## src/rtl/cdb_broadcast_pkg.sv

```systemverilog
// Shared constants and FU encoding for the issue unit and the common data bus.
package cdb_broadcast_pkg;

  localparam int ROB_TAG_LEN = 6;
  localparam int XLEN        = 32;
  localparam int NUM_FU      = 4;

  typedef enum logic [1:0] {
    FU_INT = 2'd0,
    FU_BR  = 2'd1,
    FU_LS  = 2'd2,
    FU_MUL = 2'd3
  } fu_id_t;

endpackage

```

## src/rtl/cdb_broadcast_rr_arbiter4.sv

```systemverilog
// Four-way round-robin pick: first requester at or after ptr, wrapping modulo 4.
module rr_arbiter4 (
  input  logic [3:0] request,
  input  logic [1:0] ptr,
  output logic [3:0] grant,
  output logic [1:0] grant_idx,
  output logic       any_grant
);

  logic [1:0] idx;

  always_comb begin
    grant     = '0;
    grant_idx = '0;
    any_grant = 1'b0;
    idx       = '0;
    for (int k = 0; k < 4; k++) begin
      idx = ptr + k[1:0];
      if (!any_grant && request[idx]) begin
        grant[idx] = 1'b1;
        grant_idx  = idx;
        any_grant  = 1'b1;
      end
    end
  end

endmodule

```

## src/rtl/cdb_broadcast.sv

```systemverilog
// Common data bus: one holding buffer per FU, round-robin drain onto a registered broadcast.
// Handshake: FU i hands over a result on an edge where fu_valid[i] && fu_ready[i].
module cdb_broadcast
  import cdb_broadcast_pkg::*;
#(
  parameter int XLEN = cdb_broadcast_pkg::XLEN
) (
  input  logic                                 clk,
  input  logic                                 reset,
  input  logic [NUM_FU-1:0]                    fu_valid,
  input  logic [NUM_FU-1:0][ROB_TAG_LEN-1:0]   fu_tag,
  input  logic [NUM_FU-1:0][XLEN-1:0]          fu_value,
  output logic [NUM_FU-1:0]                    fu_ready,
  input  logic                                 flush,
  output logic                                 cdb_valid,
  output logic [ROB_TAG_LEN-1:0]               cdb_tag,
  output logic [XLEN-1:0]                      cdb_value,
  output logic [1:0]                           cdb_src
);

  logic [NUM_FU-1:0]                  full_q;
  logic [NUM_FU-1:0][ROB_TAG_LEN-1:0] tag_q;
  logic [NUM_FU-1:0][XLEN-1:0]        value_q;
  logic [1:0]                         rr_ptr_q;

  logic [NUM_FU-1:0] grant;
  logic [1:0]        grant_idx;
  logic              any_grant;
  logic [NUM_FU-1:0] accept;

  rr_arbiter4 u_arb (
    .request   (full_q),
    .ptr       (rr_ptr_q),
    .grant     (grant),
    .grant_idx (grant_idx),
    .any_grant (any_grant)
  );

  // A buffer being drained this edge can take a new result at the same edge.
  assign fu_ready = flush ? '0 : (~full_q | grant);
  assign accept   = fu_valid & fu_ready;

  always_ff @(posedge clk or posedge reset) begin
    if (reset) begin
      full_q    <= '0;
      tag_q     <= '0;
      value_q   <= '0;
      rr_ptr_q  <= '0;
      cdb_valid <= 1'b0;
      cdb_tag   <= '0;
      cdb_value <= '0;
      cdb_src   <= '0;
    end else if (flush) begin
      full_q    <= '0;
      cdb_valid <= 1'b0;
    end else begin
      for (int i = 0; i < NUM_FU; i++) begin
        if (accept[i]) begin
          full_q[i]  <= 1'b1;
          tag_q[i]   <= fu_tag[i];
          value_q[i] <= fu_value[i];
        end else if (grant[i]) begin
          full_q[i] <= 1'b0;
        end
      end
      if (any_grant) begin
        cdb_valid <= 1'b1;
        cdb_tag   <= tag_q[grant_idx];
        cdb_value <= value_q[grant_idx];
        cdb_src   <= grant_idx;
        rr_ptr_q  <= grant_idx + 2'd1;
      end else begin
        cdb_valid <= 1'b0;
      end
    end
  end

endmodule

```

## config.mk

```make
export PLATFORM = ihp-sg13g2
export DESIGN_NAME = cdb_broadcast
export DESIGN_NICKNAME = d
export VERILOG_FILES = /design/src/rtl/cdb_broadcast_pkg.sv /design/src/rtl/cdb_broadcast_rr_arbiter4.sv /design/src/rtl/cdb_broadcast.sv
export SDC_FILE = /design/constraint.sdc
export NUM_CORES = 1
export LEC_CHECK = 0
export ABC_CLOCK_PERIOD_IN_PS = 5100
export BUFFER_PORTS_ARGS = -buffer_cell sg13g2_buf_2
export CORE_ASPECT_RATIO = 1.1
export CORE_MARGIN = 20
export CORE_UTILIZATION = 29
export DETAILED_ROUTE_END_ITERATION = 16
export PLACE_DENSITY = 0.47
export SYNTH_ARGS = -nofsm -noshare
export SYNTH_HDL_FRONTEND = slang
export SYNTH_SLANG_ARGS = --single-unit
```

## constraint.sdc

```tcl
create_clock -name clk -period 5.1 [get_ports clk]
set_input_delay 0.51 -clock clk [delete_from_list [all_inputs] [get_ports clk]]
set_output_delay 0.51 -clock clk [all_outputs]
set_load 0.05 [all_outputs]
```

==> results.sh, run 1 <==
export IMPL_status="complete, but fails checks"
export IMPL_violations="max-fanout violations"
export IMPL_grt_pass1_wl_um=53500
export IMPL_antenna_cells=0
export IMPL_grt_util_all_layers_pct=6.32
export IMPL_synth_seq_area_share_pct=60.1
export IMPL_core_area_um2=54500
export IMPL_cp_end_kind="register"
export IMPL_timing_final_hold_violations=0
export IMPL_first_pass_iters=4
export IMPL_fmax_mhz=433
export IMPL_cts_buffers=49
export IMPL_cp_start_kind="register"
export IMPL_clkTransAtPathRegs_ns=0.03
export IMPL_design_area_um2=19400
export IMPL_grt_pass1_vias=6768
export IMPL_syn_inst=646
export IMPL_crit_slowest_cell="nor3_1"
export IMPL_yosysMostFrequentCell="mux2_1"
export IMPL_pwr_density_cell_nw_per_um2=255
export IMPL_hold_class="reg -> reg"
export IMPL_synth_area_leader_cell="dfrbpq_1"
export IMPL_grt_overflow=0
export IMPL_cp_max_fo=8
export IMPL_synth_top_area_share_pct=60.1
export IMPL_synth_area_um2=16200
export IMPL_leakage_nw=2320
export IMPL_vdd_ir_drop_max_v=0.00235
export IMPL_rsz0062_at_grt="false"
export IMPL_num_vias=5726
export IMPL_drive_gt1_share_pct=27.6
export IMPL_synthTopCellsByArea="dfrbpq_1 60%, mux2_1 26%, a22oi_1 2.7%"
export IMPL_clockBufferDepth=3
export IMPL_ys_ff_latch=199
export IMPL_start_util_pct=29.8
export IMPL_routed_wl_um=36600
export IMPL_viasPerCell=6.06
export IMPL_place_gp_congestion=0.536
export IMPL_ys_warn_count=1
export IMPL_worstPathCellList="buf_1 -> nor3_1 -> nor3_1 -> buf_1 -> buf_1 -> buf_1 -> mux2_1 -> a22oi_1 -> o21ai_1"
export IMPL_dp_hpwl_um=28800
export IMPL_fillers=3406
export IMPL_crit_top_cell="buf_1"
export IMPL_setup_viol_count_final=0
export IMPL_place_area_um2=17900
export IMPL_antenna_left=0
export IMPL_cts_setup_buffers=0
export IMPL_final_period_utilization_pct=45.3
export IMPL_yosys_cell_types_count=26
export IMPL_yosys_most_used_dff="dfrbpq_1"
export IMPL_die_w_um=265
export IMPL_drv_slew=0
export IMPL_htreeDepth=5
export IMPL_drv_fanout=1
export IMPL_route_detailed_drc=0
export IMPL_die_area_um2=76500
export IMPL_cts_tree="done"
export IMPL_period_minus_slack_ns=2.31
export IMPL_wl_per_cell_um=38.7
export IMPL_clk_latency_ns=0.37
export IMPL_timing_hold_ws_ns=0.298
export IMPL_fp_dieH_um=288
export IMPL_slew_headroom_pct=75.0
export IMPL_synth_nets=805
export IMPL_crit_path_max_incr_delay_ns=0.51
export IMPL_tightest_slew_ns=0.628
export IMPL_rows=64
export IMPL_worstSetupPathType="reg -> reg"
export IMPL_required_ns=5.35
export IMPL_drt_iter0_drc=178
export IMPL_cts_resized_gates=0
export IMPL_fin_tns_setup_ns=0
export IMPL_nets=1099
export IMPL_portBuffers=203
export IMPL_ctsRootBufferMaster="buf_8"
export IMPL_clock_sinks=199
export IMPL_n_tap_cell=0
export IMPL_crit_arrival_ns=2.56
export IMPL_skew_ns=0.00472
export IMPL_antenna_found_initial=0
export IMPL_cts_hold_buffers_added=0
export IMPL_syn_to_final_growth_pct=19.8
export IMPL_drv_cap=0
export IMPL_syn_area_per_cell_um2=25.1
export IMPL_grt_max_degree=17
export IMPL_synth_commonest_cells="228 x mux2_1, 199 x dfrbpq_1, 44 x inv_1, 44 x o21ai_1, 40 x a22oi_1"
export IMPL_io_pins=204
-- worst max-delay path, delay by kind of cell, from the launching register on --
kind                   cells  cell delay [ns]
buffers and inverters      4             1.06
AND/OR/NAND/NOR            2             0.58
multiplexers               1             0.22
flip-flops                 1             0.18
AO/OA/AOI/OAI              2             0.15
-- flip-flops by register name, indices dropped and copies added (netlist names) --
| signal | count |
|---|---|
| cdb_valid | 1 |
| tag_q | 24 |
| value_q | 128 |
| cdb_src | 2 |
| rr_ptr_q | 2 |
| full_q | 4 |
| cdb_tag | 6 |
| cdb_value | 32 |
-- cells in the final DEF, fill, tap and decap left out, types with 3 or more instances in the layout --
| cell | instances |
|---|---|
| inv_1 | 51 |
| nor2_1 | 7 |
| a21oi_1 | 11 |
| nand2_2 | 3 |
| mux2_1 | 228 |
| dfrbpq_1 | 199 |
| a21o_1 | 4 |
| o21ai_1 | 44 |
| buf_2 | 203 |
| buf_16 | 16 |
| buf_8 | 33 |
| a22oi_1 | 40 |
| buf_1 | 85 |
| nand2_1 | 5 |
-- report_power, final --
part	switching, mW	internal, mW
combinational	0.457	0.389
sequential	0.130	2.54
clock	0.493	0.936
-- stage by stage --
step	power (mW)	utilization [%]	setup slack, ns	cells
2_1_floorplan	3.32	-	1.01	646
3_3_place_gp	3.55	32.8	2.82	889
3_5_place_dp	3.55	32.8	2.73	889
4_1_cts	5.00	35.7	2.71	945
5_1_grt	5.14	35.7	2.56	945
6_report	4.95	35.7	2.79	945
-- final timing paths --
check                              from             to  slack [ns]  cells after the start
max in group asynchronous         reset    value_q[26]        3.33                      7
hold / removal             cdb_value[6]   cdb_value[6]        0.30                      2
hold reg to reg            cdb_value[6]   cdb_value[6]        0.30                      2
setup / recovery              full_q[1]  cdb_value[14]        2.79                      9
min in group asynchronous         reset    value_q[70]        0.55                      2
setup reg to reg              full_q[1]  cdb_value[14]        2.79                      9
-- cell type report --
class / count / area, um2 / share of cell area, %
Timing Repair Buffer: 288 / 2460 / 12.7
Clock buffer: 49 / 1500 / 7.74
Clock inverter: 7 / 38.1 / 0.196
Inverter: 45 / 247 / 1.27
Multi-Input combinational cell: 357 / 5430 / 27.9
Sequential cell: 199 / 9750 / 50.2
-- layer usage --
metal | up-vias | routed length (um) | GRT usage (%)
Metal5 | - | 0 | 0
Metal4 | 0 | 340 | 0.0553
Metal3 | 33 | 17500 | 11.0
Metal2 | 2650 | 18800 | 14.5
Metal1 | 3043 | - | -
-- logic make-up (layout without fill, tap and decap cells) --
family	Yosys count	count (layout)	share of synthesized area, %
buffers and inverters	90	389	6.42
AOI/OAI and AO/OA	101	101	6.25
DFF	199	199	60.1
and+or+nand+nor	27	27	1.47
muxes	229	229	25.7
Note: power is estimated with default switching activity, not from simulation.
==> run 2: changes to the inputs <==
--- a/config.mk
+++ b/config.mk
@@ -5,13 +5,14 @@
 export SDC_FILE = /design/constraint.sdc
 export NUM_CORES = 1
 export LEC_CHECK = 0
-export ABC_CLOCK_PERIOD_IN_PS = 5100
+export ABC_AREA = 1
+export ABC_CLOCK_PERIOD_IN_PS = 2240
 export BUFFER_PORTS_ARGS = -buffer_cell sg13g2_buf_2
 export CORE_ASPECT_RATIO = 1.1
 export CORE_MARGIN = 20
 export CORE_UTILIZATION = 29
 export DETAILED_ROUTE_END_ITERATION = 16
-export PLACE_DENSITY = 0.47
+export PLACE_DENSITY = 0.46
 export SYNTH_ARGS = -nofsm -noshare
 export SYNTH_HDL_FRONTEND = slang
 export SYNTH_SLANG_ARGS = --single-unit
==> constraint.sdc (replaced) <==
create_clock -name clk -period 2.24 [get_ports clk]
set_input_delay 0.224 -clock clk [delete_from_list [all_inputs] [get_ports clk]]
set_output_delay 0.224 -clock clk [all_outputs]
set_load 0.05 [all_outputs]
==> results.sh, run 2 <==
export IMPL_timing_hold_ws_ns=0.0275
export IMPL_synth_top_area_share_pct=52.6
export IMPL_worstRegToRegCells=12
export IMPL_syn_area_per_cell_um2=15.0
export IMPL_ff_latch_area_um2=9750
export IMPL_synth_nets=1397
export IMPL_vdd_ir_drop_max_v=0.0421
export IMPL_yosys_cell_types_count=27
export IMPL_hold_start="fu_value[59]"
export IMPL_clk_latency_ns=0.39
export IMPL_grt_util_all_layers_pct=8.03
export IMPL_antenna_cells=0
export IMPL_grt_pass1_wl_um=77000
export IMPL_syn_inst=1238
export IMPL_io_pins=204
export IMPL_portBuffers=203
export IMPL_setup_viol_count_final=0
export IMPL_grt_pass1_vias=10200
export IMPL_status="complete, but fails checks"
export IMPL_whs_path_depth=3
export IMPL_grt_overflow=0
export IMPL_route_detailed_drc=0
export IMPL_fp_dieH_um=305
export IMPL_drv_slew=0
export IMPL_p_comb_share_pct=36.5
export IMPL_r2r_start="rr_ptr_q[1]"
export IMPL_wl_per_cell_um=32.2
export IMPL_rows=69
export IMPL_placedCellCount=1524
export IMPL_fillers=4125
export IMPL_ys_ff_latch=199
export IMPL_tightest_slew_ns=0.414
export IMPL_ctsRootBufferMaster="buf_8"
export IMPL_die_w_um=281
export IMPL_synth_area_um2=18500
export IMPL_synth_commonest_cells="430 x nand2_1, 199 x dfrbpq_1, 161 x nand3_1"
export IMPL_fin_cells=1645
export IMPL_cp_start_kind="register"
export IMPL_dp_hpwl_um=43800
export IMPL_clock_sinks=199
export IMPL_hold_path_end="value_q[59]"
export IMPL_start_util_pct=29.6
export IMPL_power_mw=16.5
export IMPL_slew_headroom_pct=83.5
export IMPL_pwr_share_clk_pct=19.8
export IMPL_drv_cap=0
export IMPL_synthTopCellsByArea="dfrbpq_1 53%, nand2_1 17%, nand3_1 7.9%"
export IMPL_fin_ws_ns=0.165
export IMPL_final_common_cell="nand2_1"
export IMPL_drt_iter0_drc=445
export IMPL_core_area_um2=62700
export IMPL_ys_warn_count=1
export IMPL_period_minus_slack_ns=2.08
export IMPL_yosys_most_used_dff="dfrbpq_1"
export IMPL_multiInputGateArea_um2=7450
export IMPL_required_ns=2.02
export IMPL_htreeDepth=5
export IMPL_num_vias=9574
export IMPL_layout_common_cells="430 x nand2_1, 216 x buf_2, 198 x dfrbpq_1, 174 x buf_1, 161 x nand3_1"
export IMPL_leakage_nw=2570
export IMPL_n_tap_cell=0
export IMPL_nets=1799
export IMPL_rrSetupSlack_ns=0.24
export IMPL_p_seq_share_pct=43.7
export IMPL_largest_register="value_q"
export IMPL_drive_gt1_share_pct=17.7
export IMPL_final_period_utilization_pct=92.6
export IMPL_routed_wl_um=53000
export IMPL_cts_buffers=49
export IMPL_grt_max_degree=17
export IMPL_die_area_um2=85800
export IMPL_synth_area_leader_cell="dfrbpq_1"
export IMPL_reg2reg_to="tag_q[12]"
export IMPL_pre_cts_slack_ns=0.193
export IMPL_yosysMostFrequentCell="nand2_1"
export IMPL_antenna_left=0
export IMPL_cp_end_kind="output pin"
export IMPL_hold_class="in -> reg"
export IMPL_clockBufferDepth=3
export IMPL_skew_ns=0.0172
export IMPL_largest_reg_flops=128
export IMPL_switchingPower_mw=5.51
export IMPL_first_pass_iters=4
export IMPL_reg_largest_list="value_q x128, cdb_value x32, tag_q x24"
export IMPL_pwr_density_cell_nw_per_um2=707
export IMPL_clkTransAtPathRegs_ns=0.04
export IMPL_fmax_mhz=482
export IMPL_timing_final_hold_violations=0
export IMPL_violations="max-fanout violations"
export IMPL_synth_seq_area_share_pct=52.6
export IMPL_cts_tree="done"
export IMPL_syn_to_final_growth_pct=26.0
export IMPL_antenna_found_initial=0
export IMPL_place_gp_congestion=0.550
export IMPL_crit_arrival_ns=1.85
export IMPL_worstSetupPathType="reg -> out"
export IMPL_switching_share_pct=33.4
export IMPL_drv_fanout=1
export IMPL_viasPerCell=5.82
export IMPL_cp_max_fo=7
export IMPL_p_int_mw=11.0
-- run 2: cell count changes after synthesis, moves of 47 or more --
cell	change
nand2_1	+425
mux2_1	-228
nand3_1	+160
nand4_1	+115
nand2b_1	+89
buf_1	+47
-- run 2: worst max path at each step --
stage,start,end,cells past startpoint
floorplan,reset,cdb_src[0],1
global placement,rr_ptr_q[0],value_q[86],14
detailed placement,rr_ptr_q[0],value_q[41],15
CTS,rr_ptr_q[0],fu_ready[0],14
global route,rr_ptr_q[1],fu_ready[2],10
finish,rr_ptr_q[1],fu_ready[2],10
-- run 2: stage by stage --
stage	setup TNS, ns	cell area (um2)	util, %
after floorplan	0	18500	-
after global placement	0	20800	33.1
after detailed placement	0	20800	33.1
after CTS	0	22800	36.4
after global routing	-0.0318	23400	37.2
final	0	23400	37.2
-- run 2: final cells by class --
cell class	count	share of cell area, %
multi-input cells	876	31.9
repair buffers	455	18.3
clock inverters	7	0.163
clock buffers	49	6.44
inverters	59	1.44
flip-flops and latches	199	41.7
-- run 2: repair_timing --
action / CTS / global route
setup buffers: 1 / 5
hold buffers: 30 / 30
endpoints found under the setup margin: 2 / 20
pin swaps: 1 / 0
gates resized for setup: 2 / 5
hold endpoints to repair: 30 / 30
-- run 2: power groups by stage --
stage	logic [mW]	registers (mW)	clock network [mW]
after floorplan	3.77	7.56	0
after global placement	5.95	7.27	0
after detailed placement	5.97	7.26	0
after CTS	6.03	7.23	3.30
after global routing	6.77	7.32	3.45
final	6.03	7.21	3.27
-- run 2: cells by family (layout without fill, tap and decap cells) --
family	Yosys count	count (layout)	synth area share (%)
AO/OA/AOI/OAI	16	16	0.900
XOR/XNOR	2	2	0.157
buffers and inverters	163	570	7.23
flip-flops	199	199	52.6
AND/OR/NAND/NOR	858	858	39.1
-- run 2: routing by layer --
layer	global-route usage (%)	wire, um
Metal2	19.5	27900
Metal4	0.0856	707
Metal5	0	0
Metal3	13.2	24400
-- run 2: critical path, cell delays in order (launching register included) --
cell      delay [ns]
dfrbpq_1        0.28
inv_2           0.12
nand3_1         0.12
nand3_1         0.14
buf_1           0.12
nor3_2          0.10
nand2_1         0.09
nand4_1         0.09
buf_1           0.11
and2_2          0.15
buf_4           0.15
==> run 3: changes to the inputs <==
--- a/config.mk
+++ b/config.mk
@@ -8,11 +8,14 @@
 export ABC_AREA = 1
 export ABC_CLOCK_PERIOD_IN_PS = 2240
 export BUFFER_PORTS_ARGS = -buffer_cell sg13g2_buf_2
+export CELL_PAD_IN_SITES_DETAIL_PLACEMENT = 1
+export CELL_PAD_IN_SITES_GLOBAL_PLACEMENT = 1
 export CORE_ASPECT_RATIO = 1.1
 export CORE_MARGIN = 20
 export CORE_UTILIZATION = 29
 export DETAILED_ROUTE_END_ITERATION = 16
-export PLACE_DENSITY = 0.46
+export GPL_TIMING_DRIVEN = 0
+export PLACE_DENSITY = 0.57
 export SYNTH_ARGS = -nofsm -noshare
 export SYNTH_HDL_FRONTEND = slang
 export SYNTH_SLANG_ARGS = --single-unit
==> results.sh, run 3 (synthesis gave the netlist of run 2 again) <==
export IMPL_layout_common_cells="424 x nand2_1, 248 x buf_2, 198 x dfrbpq_1, 162 x buf_1, 161 x nand3_1"
export IMPL_grt_util_all_layers_pct=9.71
export IMPL_htreeDepth=5
export IMPL_metal2_length_um=32800
export IMPL_timing_hold_ws_ns=0.0202
export IMPL_fp_dieH_um=305
export IMPL_ctsRootBufferMaster="buf_8"
export IMPL_n_tap_cell=0
export IMPL_clockBufferDepth=3
export IMPL_drv_cap=0
export IMPL_wl_per_cell_um=38.2
export IMPL_clock_sinks=199
export IMPL_nets=1840
export IMPL_crit_top_cell="buf_8"
export IMPL_viasPerCell=5.91
export IMPL_cp_max_fo=8
export IMPL_required_ns=2.02
export IMPL_violations="max-fanout violations"
export IMPL_p_seq_share_pct=39.9
export IMPL_crit_path_max_incr_delay_ns=0.19
export IMPL_worstRegToRegCells=18
export IMPL_reg_largest_list="value_q x128, cdb_value x32, tag_q x24"
export IMPL_fin_tns_setup_ns=0
export IMPL_switching_share_pct=36.1
export IMPL_hold_class="in -> reg"
export IMPL_drive_gt1_share_pct=21.5
export IMPL_setup_viol_count_final=0
export IMPL_crit_arrival_ns=1.90
export IMPL_switchingPower_mw=6.49
export IMPL_reg2reg_to="cdb_value[19]"
export IMPL_final_common_cell="nand2_1"
export IMPL_drv_slew=0
export IMPL_start_util_pct=29.6
export IMPL_syn_to_final_growth_pct=29.4
export IMPL_p_int_mw=11.5
export IMPL_largest_reg_flops=128
export IMPL_slew_headroom_pct=87.6
export IMPL_timing_final_hold_violations=0
export IMPL_status="complete, but fails checks"
export IMPL_r2r_start="rr_ptr_q[1]"
export IMPL_rows=69
export IMPL_drv_fanout=1
export IMPL_place_gp_congestion=0.536
export IMPL_antenna_cells=0
export IMPL_p_comb_share_pct=41.7
export IMPL_crit_start="rr_ptr_q[1]"
export IMPL_routed_wl_um=64400
export IMPL_antenna_left=0
export IMPL_pwr_density_cell_nw_per_um2=750
export IMPL_cts_tree="done"
export IMPL_dp_hpwl_um=53500
export IMPL_num_vias=9958
export IMPL_pwr_share_clk_pct=18.4
export IMPL_worstPathCellList="buf_8 -> buf_4 -> xor2_1 -> nand2_1 -> nand2_2 -> nor2_2 -> a21oi_1 -> or2_1 -> nand3_1 -> buf_2 -> buf_8 -> buf_8 -> and2_1 -> buf_8"
export IMPL_leakage_nw=2420
export IMPL_wl_metal3_um=30000
export IMPL_fmax_mhz=471
export IMPL_grt_pass1_wl_um=90000
export IMPL_final_period_utilization_pct=94.9
export IMPL_grt_overflow=0
export IMPL_cp_end_kind="output pin"
export IMPL_vdd_ir_drop_max_v=0.0287
export IMPL_rrSetupSlack_ns=0.12
export IMPL_hold_path_end="value_q[54]"
export IMPL_cp_start_kind="register"
export IMPL_portBuffers=198
export IMPL_route_detailed_drc=0
export IMPL_grt_pass1_vias=10800
export IMPL_cts_buffers=49
export IMPL_clkTransAtPathRegs_ns=0.03
export IMPL_crit_family="buffers and inverters"
export IMPL_io_pins=204
export IMPL_clk_latency_ns=0.38
export IMPL_drt_iter0_drc=443
export IMPL_crit_slowest_cell="dfrbpq_1"
export IMPL_critPathBufInv=6
export IMPL_wl_metal4_um=1550
export IMPL_core_area_um2=62700
export IMPL_tightest_slew_ns=0.312
export IMPL_die_w_um=281
export IMPL_hold_start="fu_value[54]"
export IMPL_largest_register="value_q"
export IMPL_fillers=4539
export IMPL_first_pass_iters=4
export IMPL_die_area_um2=85800
export IMPL_period_minus_slack_ns=2.13
export IMPL_grt_max_degree=17
export IMPL_skew_ns=0.00742
export IMPL_worstSetupPathType="reg -> out"
export IMPL_antenna_found_initial=0
export IMPL_whs_path_depth=3
run 3: power groups by stage:
stage                     combinational [mW]  clock [mW]  sequential (mW)
final                                   7.50        3.31             7.17
after global routing                    8.22        3.48             7.27
after CTS                               7.35        3.33             7.18
after detailed placement                7.14           0             7.21
after global placement                  6.49           0             7.24
after floorplan                         3.77           0             7.56
run 3: cell type report:
cell class                 count  area, um2  share of cell area (%)
sequential                   199       9750                    40.7
clock buffer                  49       1500                    6.27
buffer                       104       1050                    4.40
inverter                      59        343                    1.43
multi-input combinational    876       7480                    31.2
timing repair buffer         392       3820                    15.9
clock inverter                 7       38.1                   0.159
run 3: repair_timing:
| action | in CTS | in global routing |
|---|---|---|
| hold buffers | 46 | 4 |
| setup buffers | 7 | 7 |
| resized for setup | 27 | 35 |
| pin swaps | 3 | 14 |
| setup endpoints to repair | 97 | 96 |
| endpoints found under the hold margin | 46 | 4 |
run 3: per-stage QoR:
step	setup WS (ns)	total power, mW	instances	cell area [um2]	util, %
final	0.115	18.0	1686	24000	38.2
after global routing	-0.0241	19.0	1686	24000	38.2
after CTS	0.00219	17.9	1675	23700	37.8
after detailed placement	-0.323	14.4	1566	21300	33.9
after global placement	-0.911	13.7	1436	20300	32.4
after floorplan	0.0950	11.3	1238	18500	-
run 3: per-layer routing:
layer	vias to the layer above	track usage (%)	part of all wire, %
Metal1	5117	-	-
Metal2	4664	22.9	51
Metal3	171	16.3	47
Metal4	6	0.297	2.4
Metal5	-	0	0.068
run 3: how the worst max path moves through the flow:
stage             endpoint  slack, ns  cells past startpoint
2_1_floorplan   cdb_src[0]        0.1                      1
3_3_place_gp   value_q[10]      -0.91                      2
3_5_place_dp    cdb_tag[4]      -0.32                     18
4_1_cts        fu_ready[0]      0.002                     17
5_1_grt         cdb_tag[2]      -0.02                     18
6_report       fu_ready[0]       0.11                     14
run 3: tightest hold or removal path, stage by stage:
cell and delay (ns):
buf_2 0.06, nand4_1 0.04, nand2_1 0.04
